### src/rtl/dq_pkg.sv
// Shared constants, zigzag map, product reduction and FSM state for the 4x4 dequantizer.
// DQ_SATURATE_EN selects clamping instead of two's-complement wrap in sat16.
package dq_pkg;

    localparam int BLK_COEFS = 16;
    localparam int COEF_W    = 16;

    localparam logic [3:0] ZIGZAG [BLK_COEFS] = '{
        4'd0, 4'd1, 4'd4, 4'd8, 4'd5, 4'd2, 4'd3, 4'd6,
        4'd9, 4'd12, 4'd13, 4'd10, 4'd7, 4'd11, 4'd14, 4'd15
    };

    typedef enum logic [1:0] {
        IDLE,
        CALC,
        FIN
    } dq_state_t;

    function automatic logic [COEF_W-1:0] sat16(input logic signed [32:0] p);
`ifdef DQ_SATURATE_EN
        if (p > 33'sd32767) begin
            return 16'h7fff;
        end else if (p < -33'sd32768) begin
            return 16'h8000;
        end else begin
            return p[COEF_W-1:0];
        end
`else
        // Wrap keeps reconstruction bit-exact with the encoder's truncated path.
        return p[COEF_W-1:0];
`endif
    endfunction

endpackage

### src/rtl/dq_lane.sv
// One dequantizer lane: signed level times unsigned step, reduced to 16 bits.
// Purely combinational, zero latency, no flow control.
module dq_lane
    import dq_pkg::*;
(
    input  logic signed [COEF_W-1:0] level_i,
    input  logic        [COEF_W-1:0] step_i,
    output logic        [COEF_W-1:0] coef_o
);

    logic signed [32:0] lvl_ext;
    logic signed [32:0] step_ext;
    logic signed [32:0] prod;

    // The exact product of s16 x u16 always fits in 33 signed bits.
    assign lvl_ext  = $signed({{17{level_i[COEF_W-1]}}, level_i});
    assign step_ext = $signed({17'd0, step_i});
    assign prod     = lvl_ext * step_ext;
    assign coef_o   = sat16(prod);

endmodule

### src/rtl/dequant_dezigzag_block.sv
// Dequantize 16 zigzag levels over LANES multipliers, write raster coefs; done NBEATS+1 cycles after start.
// Start is ignored while busy and in the done cycle; DQ_SATURATE_EN selects clamping over wrap.
module dequant_dezigzag_block
    import dq_pkg::*;
#(
    parameter int LANES = 4
) (
    input  logic         clk,
    input  logic         rst_n,
    input  logic         start,
    input  logic [255:0] level_in,
    input  logic [255:0] q,
    output logic         busy,
    output logic [255:0] coef,
    output logic         nz,
    output logic [3:0]   last_nz,
    output logic         done
);

    localparam int NBEATS = BLK_COEFS / LANES;
    localparam int BEAT_W = (NBEATS > 1) ? $clog2(NBEATS) : 1;

    dq_state_t          state_q, state_d;
    logic [BEAT_W-1:0]  beat_q, beat_d;
    logic               busy_q, busy_d;
    logic               done_q, done_d;
    logic               nz_q, nz_d;
    logic [3:0]         last_q, last_d;
    logic [COEF_W-1:0]  level_q [BLK_COEFS];
    logic [COEF_W-1:0]  level_d [BLK_COEFS];
    logic [COEF_W-1:0]  q_q     [BLK_COEFS];
    logic [COEF_W-1:0]  q_d     [BLK_COEFS];
    logic [COEF_W-1:0]  coef_q  [BLK_COEFS];
    logic [COEF_W-1:0]  coef_d  [BLK_COEFS];

    logic [3:0]         lane_k    [LANES];
    logic [COEF_W-1:0]  lane_lvl  [LANES];
    logic [COEF_W-1:0]  lane_step [LANES];
    logic [COEF_W-1:0]  lane_coef [LANES];

    // Lane l handles zigzag position beat*LANES+l; its step is looked up in raster order.
    always_comb begin
        for (int l = 0; l < LANES; l++) begin
            lane_k[l]    = 4'(int'(beat_q) * LANES + l);
            lane_lvl[l]  = level_q[lane_k[l]];
            lane_step[l] = q_q[ZIGZAG[lane_k[l]]];
        end
    end

    for (genvar l = 0; l < LANES; l++) begin : g_lane
        dq_lane u_lane (
            .level_i (lane_lvl[l]),
            .step_i  (lane_step[l]),
            .coef_o  (lane_coef[l])
        );
    end

    always_comb begin
        state_d = state_q;
        beat_d  = beat_q;
        busy_d  = busy_q;
        done_d  = 1'b0;
        nz_d    = nz_q;
        last_d  = last_q;
        level_d = level_q;
        q_d     = q_q;
        coef_d  = coef_q;

        case (state_q)
            IDLE: begin
                // done_q high marks the one-cycle window where start must still be ignored.
                if (start && !done_q) begin
                    for (int i = 0; i < BLK_COEFS; i++) begin
                        level_d[i] = level_in[16*i +: 16];
                        q_d[i]     = q[16*i +: 16];
                        coef_d[i]  = '0;
                    end
                    nz_d    = 1'b0;
                    last_d  = '0;
                    beat_d  = '0;
                    busy_d  = 1'b1;
                    state_d = CALC;
                end
            end
            CALC: begin
                for (int l = 0; l < LANES; l++) begin
                    coef_d[ZIGZAG[lane_k[l]]] = lane_coef[l];
                    if (lane_lvl[l] != '0) begin
                        nz_d = 1'b1;
                        if (lane_k[l] > last_d) begin
                            last_d = lane_k[l];
                        end
                    end
                end
                if (beat_q == BEAT_W'(NBEATS - 1)) begin
                    state_d = FIN;
                end else begin
                    beat_d = beat_q + 1'b1;
                end
            end
            FIN: begin
                done_d  = 1'b1;
                busy_d  = 1'b0;
                state_d = IDLE;
            end
            default: begin
                state_d = IDLE;
            end
        endcase
    end

    always_ff @(posedge clk or negedge rst_n) begin
        if (!rst_n) begin
            state_q <= IDLE;
            beat_q  <= '0;
            busy_q  <= 1'b0;
            done_q  <= 1'b0;
            nz_q    <= 1'b0;
            last_q  <= '0;
            level_q <= '{default: '0};
            q_q     <= '{default: '0};
            coef_q  <= '{default: '0};
        end else begin
            state_q <= state_d;
            beat_q  <= beat_d;
            busy_q  <= busy_d;
            done_q  <= done_d;
            nz_q    <= nz_d;
            last_q  <= last_d;
            level_q <= level_d;
            q_q     <= q_d;
            coef_q  <= coef_d;
        end
    end

    for (genvar i = 0; i < BLK_COEFS; i++) begin : g_pack
        assign coef[16*i +: 16] = coef_q[i];
    end

    assign busy    = busy_q;
    assign done    = done_q;
    assign nz      = nz_q;
    assign last_nz = last_q;

endmodule

### config.mk
export PLATFORM = ihp-sg13g2
export DESIGN_NAME = dequant_dezigzag_block
export DESIGN_NICKNAME = d
export VERILOG_FILES = /design/src/rtl/dq_pkg.sv /design/src/rtl/dq_lane.sv /design/src/rtl/dequant_dezigzag_block.sv
export SDC_FILE = /design/constraint.sdc
export NUM_CORES = 2
export LEC_CHECK = 0
export BUFFER_PORTS_ARGS = -buffer_cell sg13g2_buf_2
export CAP_MARGIN = 20
export CELL_PAD_IN_SITES_DETAIL_PLACEMENT = 0
export CELL_PAD_IN_SITES_GLOBAL_PLACEMENT = 2
export CORE_ASPECT_RATIO = 0.6
export CORE_MARGIN = 22
export CORE_UTILIZATION = 31
export DETAILED_ROUTE_END_ITERATION = 6
export GPL_TIMING_DRIVEN = 0
export HOLD_SLACK_MARGIN = 0.06
export PLACE_DENSITY_LB_ADDON = 0.05
export SLEW_MARGIN = 15
export SYNTH_ARGS = -nofsm -noshare
export SYNTH_HDL_FRONTEND = slang
export SYNTH_SLANG_ARGS = --single-unit
### constraint.sdc
create_clock -name clk -period 8.4 [get_ports clk]
set_input_delay 1.26 -clock clk [delete_from_list [all_inputs] [get_ports clk]]
set_output_delay 1.26 -clock clk [all_outputs]
set_load 0.02 [all_outputs]
[After elaboration in Yosys (flattened, before gate mapping)]
Memory sizes are Yosys's and may differ from the RTL's.
Index checks and enable logic that the tools add are counted.
Storage, ports and cells
  bits in registers: 779
  ROM bits: 256
  memories: 4
Operators by class
  add/sub/neg operators: 4
  $mul: 4
  order comparisons: 16
  eq/ne operators: 7
  multiplexer cells: 74
  bitwise operators: 8
  reduce and logical (&&, ||, !) cells: 19
Memories
  (name not given): words 16, width 4, rd ports 1, clocked after Yosys merged registers in 0, write ports 0, RTL line dequant_dezigzag_block.sv:87  | coef_d[ZIGZAG[lane_k[l]]] = lane_coef[l];
  (name not given): words 16, width 4, rd ports 1, clocked after Yosys merged registers in 0, write ports 0, RTL line dequant_dezigzag_block.sv:87
  (name not given): words 16, width 4, rd ports 1, clocked after Yosys merged registers in 0, write ports 0, RTL line dequant_dezigzag_block.sv:87
  (name not given): words 16, width 4, rd ports 1, clocked after Yosys merged registers in 0, write ports 0, RTL line dequant_dezigzag_block.sv:87
Operators with widths (count)
  $bwmux W256: 4
  $bmux W16 S4: 8
  $pmux W256 S2: 1
  $mux W16: 20
  $demux W16 S4: 4
  $mux W256: 1
  $mux W4: 20
  $mul A16 B17 Y16: 4
  $reduce_bool A16 Y1: 4
  $ge A5 B5 Y1 const B: 8
  $not A4 Y5: 8
  $lt A5 B1 Y1 const B: 4
  $gt A4 B4 Y1: 4
  $add A4 B2 Y4 const B: 2
  $mux W2: 4
  $pmux W2 S2: 2
  $pmux W4 S2: 1
  $reduce_and A2 Y1: 4
  $mux W1: 7
  $ne A2 B2 Y1 const B: 3
  $reduce_and A3 Y1: 2
  $logic_and A1 B1 Y1: 5
  $ne A5 B5 Y1 const B: 1
  $add A4 B1 Y4 const B: 1
  7 further kinds: 10

[Longest topological paths before layout]
  word-level depth: 19
  gate-level depth with buffers: 30
  depth with buffers taken out: 21

[Hierarchy]
A second synthesis with hierarchy kept.
Unflattened totals
  cells, all modules: 6097
  area total of the unflattened synthesis: 99249.1 sq um
By module, submodules not included
  dequant_dezigzag_block: times used 1, cells each 2387, area an instance 60691.6 sq um
  dq_lane at g_lane[0].u_lane ...: times used 3, cells each 909, area an instance 9459.3 sq um
  dq_lane at g_lane[3].u_lane: times used 1, cells each 983, area an instance 10179.6 sq um

[Least setup slack after synthesis]
Ideal clock, no wire load.
  path kind: register -> register
  from: register beat_q[1]
  to: register coef_q, in the netlist coef[191]
  setup time: 127 ps
  arrival time: 3310 ps
  path slack: 4964 ps
  stages on the path, launching flop included: 27
  clock period less this slack: 3436 ps
  path through: dfrbpq_1 -> buf_16 -> buf_16 -> buf_16 -> buf_16 -> mux4_1 -> buf_4 -> nand2_1 -> xnor2_1 -> xnor2_1 -> xnor2_1 -> xor2_1 -> xnor2_1 -> xnor2_1 -> mux2_1 -> a221oi_1 -> xor2_1 -> a22oi_1 -> buf_2 -> and2_1 -> buf_2 -> nor2_2 -> o21ai_1 -> a21o_1 -> o21ai_1 -> xnor2_1 -> o21ai_1
On the way
  longest elaborated chain between the ends: 14
  elaborated cells on any way between the ends: 76
  classes of those cells: 3 x add/sub; 4 x mul; 8 x order compare; 45 x mux; 8 x bitwise; 4 x reduce/logical; 4 x memory
RTL lines
  from (decl): RTL line dequant_dezigzag_block.sv:24  | logic [BEAT_W-1:0] beat_q, beat_d;
  from (signal assigned): RTL line dequant_dezigzag_block.sv:125  | beat_q <= beat_d;
  $add A4 B1 Y4 or $not A4 Y5 (tied branches)
  $not A4 Y5 (not written as such) or $mem_v2 Z16 W4 (tied branches)
  $mem_v2 Z16 W4 or $mux W4 (tied branches)
  $mux W4 (not written as such): RTL line dequant_dezigzag_block.sv:87
  $mux W4 (not written as such) or $not A4 Y5 (tied branches): RTL line dequant_dezigzag_block.sv:87
  $not A4 Y5 (not written as such) (tied with other cells): RTL line dequant_dezigzag_block.sv:87
  $bmux W16 S4 (tied with other cells): RTL line dequant_dezigzag_block.sv:46  | lane_step[l] = q_q[ZIGZAG[lane_k[l]]];
  $mux W16 (not written as such) (tied with other cells) (2 in a row): RTL line dequant_dezigzag_block.sv:46
  $mul A16 B17 Y16 (tied with other cells): RTL line dq_lane.sv:18  | assign prod = lvl_ext * step_ext;
  $bwmux W256 (2 in a row): RTL line dequant_dezigzag_block.sv:87
  $bwmux W256 (*): RTL line dequant_dezigzag_block.sv:87
  $pmux W256 S2 (*): RTL line dequant_dezigzag_block.sv:69  | case (state_q)
  to (signal assigned): RTL line dequant_dezigzag_block.sv:132  | coef_q <= coef_d;
  to (decl): RTL line dequant_dezigzag_block.sv:33  | logic [COEF_W-1:0] coef_q [BLK_COEFS];
Every way passes the cells marked *; elsewhere a longest branch is shown, timed or not. The select of a mux whose other input is x is not followed.
A chain may end at the register's enable or synchronous reset.

[Worst setup path after layout]
  from: register beat_q[0]
  to: register coef_q, in the netlist coef[206]
Same word-level chain as after synthesis.

==> results.cfg <==
[outcome]
status = complete, but fails checks
violations = fanout limit

[cells_and_area]
area_growth_syn_to_layout_pct = 16.9
utilization = 0.364
final_nets = 7502
fillCellCount = 19467
drive_gt1_frac = 0.171

[clocking]
clkTransAtPathRegs_ns = 0.03
root_buffer = buf_16
cts_sinks = 779
h-tree-depth = 4
cts_buffers = 115
insertion_delay_ns = 0.41
cts_tree = built
cts_buffer_depth = 3

[drt]
wl_per_cell_um = 50.5
drc = 0
drtIter0Drc = 2137
routed_wl_mm = 354
firstDrtPassIters = 5
antenna_left = 0
viasPerCell = 6.37
num_vias = 44610

[timing]
max_slew.worst_pin.slew_ns = 0.971
fmax_mhz = 132
finalCritPeriodShare = 0.900
skew_ns = 0.0325
setup_viol_count_final = 0
layout_setup_ws_ns = 0.844
drv_fanout = 2
slew_viol_final = 0
rsz0062_at_grt = false
finalHoldViolCount = 0
maxSlewHeadroom = 0.613
min_period_ns = 7.56
hold_ws_ns = 0.278

[yosys]
synth_ff_type = dfrbpq_1
syn_area_um2 = 95200
avgSynthCellArea_um2 = 16.7
syn-num-nets = 6200
ys_types = 39
ys_ff_latch = 779
synth_area_leaders = dfrbpq_1 40%, xnor2_1 10%, mux2_1 10%
synthCells = 5685
synth_top_area_frac = 0.401
synthTopCellsByCount = 971 x nand2_1, 779 x dfrbpq_1, 678 x xnor2_1
synth-seq-area-share = 0.401
synth_most_common_cell = nand2_1
yosysWarnings = 1
synth_top_cell_by_area = dfrbpq_1

[place]
pre_cts_slack_ns = -3.00
gp_congestion = 0.568
io_buffers = 777
dpl.hpwl_mm = 299

[setup_path]
cp.required_ns = 8.66
cp_max_fo = 8
max_stage_delay_ns = 0.45
critPathCaptureType = flip-flop
arrival_ns = 7.81
slowest_stage = xnor2_1
critical_path_class = reg2reg
reg2reg_setup_slack_ns = 0.84
critPathLaunchType = flip-flop
cp_common_cell = xnor2_1

[floorplan]
core_um2 = 305000
die_h_um = 473
start_util = 0.312
die_area_um2 = 359000
num_rows = 113
io_pins = 778
die_w_um = 759
tap_cells = 0

[grt]
track_usage = 0.123
antenna_found_initial = 26
grt_pass1_vias = 48040
grt_pass1_wl_mm = 467
grt.overflow.total = 0
grt_max_degree = 17

[flow_run]
max_cap_viol_count = 0

[worst_hold_path]
min-delay-path-class = reg2reg
==> worst paths after layout <==
path / start / end / cells after the start
min in group asynchronous: rst_n / level_q[79]$_DFFE_PN0P_ / 3
min: coef[190]$_DFFE_PN0P_ / coef[190]$_DFFE_PN0P_ / 2
max: beat_q[0]$_DFFE_PN0P_ / coef[206]$_DFFE_PN0P_ / 34
max reg2reg: beat_q[0]$_DFFE_PN0P_ / coef[206]$_DFFE_PN0P_ / 34
min reg2reg: coef[190]$_DFFE_PN0P_ / coef[190]$_DFFE_PN0P_ / 2
max in group asynchronous: rst_n / coef[209]$_DFFE_PN0P_ / 7
==> final cells by class <==
type | instances | area [um^2] | share of cell area
Antenna cell | 2 | 10.9 | 0.0000978
Inverter | 110 | 601 | 0.00540
Sequential cell | 779 | 38200 | 0.343
Multi-Input combinational cell | 4293 | 51100 | 0.459
Clock buffer | 130 | 5900 | 0.0530
Buffer | 503 | 5390 | 0.0484
Timing Repair Buffer | 1185 | 10200 | 0.0914
==> timing repair <==
item                       in CTS  in global routing
pin swaps                       2                  2
gates resized for setup        17                  3
hold buffers                    0                  0
cloned                          0                  0
setup endpoints to repair     265                 42
setup buffers                   4                  2
==> critical path, delay by kind of cell (launching register included) <==
family | cells | cell delay (ns)
buf+inv | 18 | 4.12
simple gates | 1 | 0.08
mux | 1 | 0.26
flops | 1 | 0.21
xor+xnor | 13 | 2.47
compound gates | 1 | 0.14
==> state kept, by name, indices dropped and copies added (netlist names) <==
register	cells
state_q	2
beat_q	2
last_nz	4
coef	256
nz	1
busy	1
done	1
level_q	256
q_q	256
==> per-stage QoR <==
stage / instances / TNS (ns) / cell area, um^2
4_1_cts: 6999 / 0 / 111000
6_report: 7002 / 0 / 111000
2_1_floorplan: 5685 / 0 / 95200
3_3_place_gp: 6462 / -2427.02 / 102000
5_1_grt: 7000 / 0 / 111000
3_5_place_dp: 6866 / -591.92 / 105000
==> cells by family (layout without fill, tap and decap cells) <==
logic type | count (synthesis) | after routing | synth area share
AND/OR/NAND/NOR | 1769 | 1769 | 0.148
AO/OA/AOI/OAI | 979 | 979 | 0.101
XOR/XNOR | 893 | 893 | 0.136
flip-flops | 779 | 779 | 0.401
multiplexers | 652 | 652 | 0.151
buffers and inverters | 613 | 1928 | 0.0629
other | 0 | 2 | 0
==> cell usage in the layout (no fill, tap or decap), types with 5 or more instances in the layout <==
master,synthesis,routed
buf_4,63,66
a22oi_1,59,59
nor2b_1,71,71
a221oi_1,32,32
nand3b_1,18,18
or2_1,52,52
o21ai_1,552,552
or3_1,7,7
nor3_1,31,31
nor2_2,5,5
inv_1,109,109
nand2b_1,84,84
nand4_1,28,28
and3_1,8,8
nand2_1,971,971
a21o_1,99,99
buf_16,15,145
buf_8,32,39
buf_1,293,674
xor2_1,215,215
dfrbpq_1,779,779
a21oi_2,13,13
nand2_2,29,29
mux2_1,524,524
and4_1,5,5
nor4_1,22,21
nor2_1,278,278
buf_2,100,894
xnor2_1,678,678
a21oi_1,224,224
nand3_1,73,73
mux4_1,128,128
and2_1,80,80
==> metal layers <==
metal | track usage | wire length (um)
Metal2 | 0.234 | 150000
Metal3 | 0.253 | 198000
Metal4 | 0.00158 | 4990
Metal5 | 0.000539 | 642
Power is left out: the tool's default activity adds up to more than one toggle a clock period on the data nets, which glitch-free logic cannot reach.
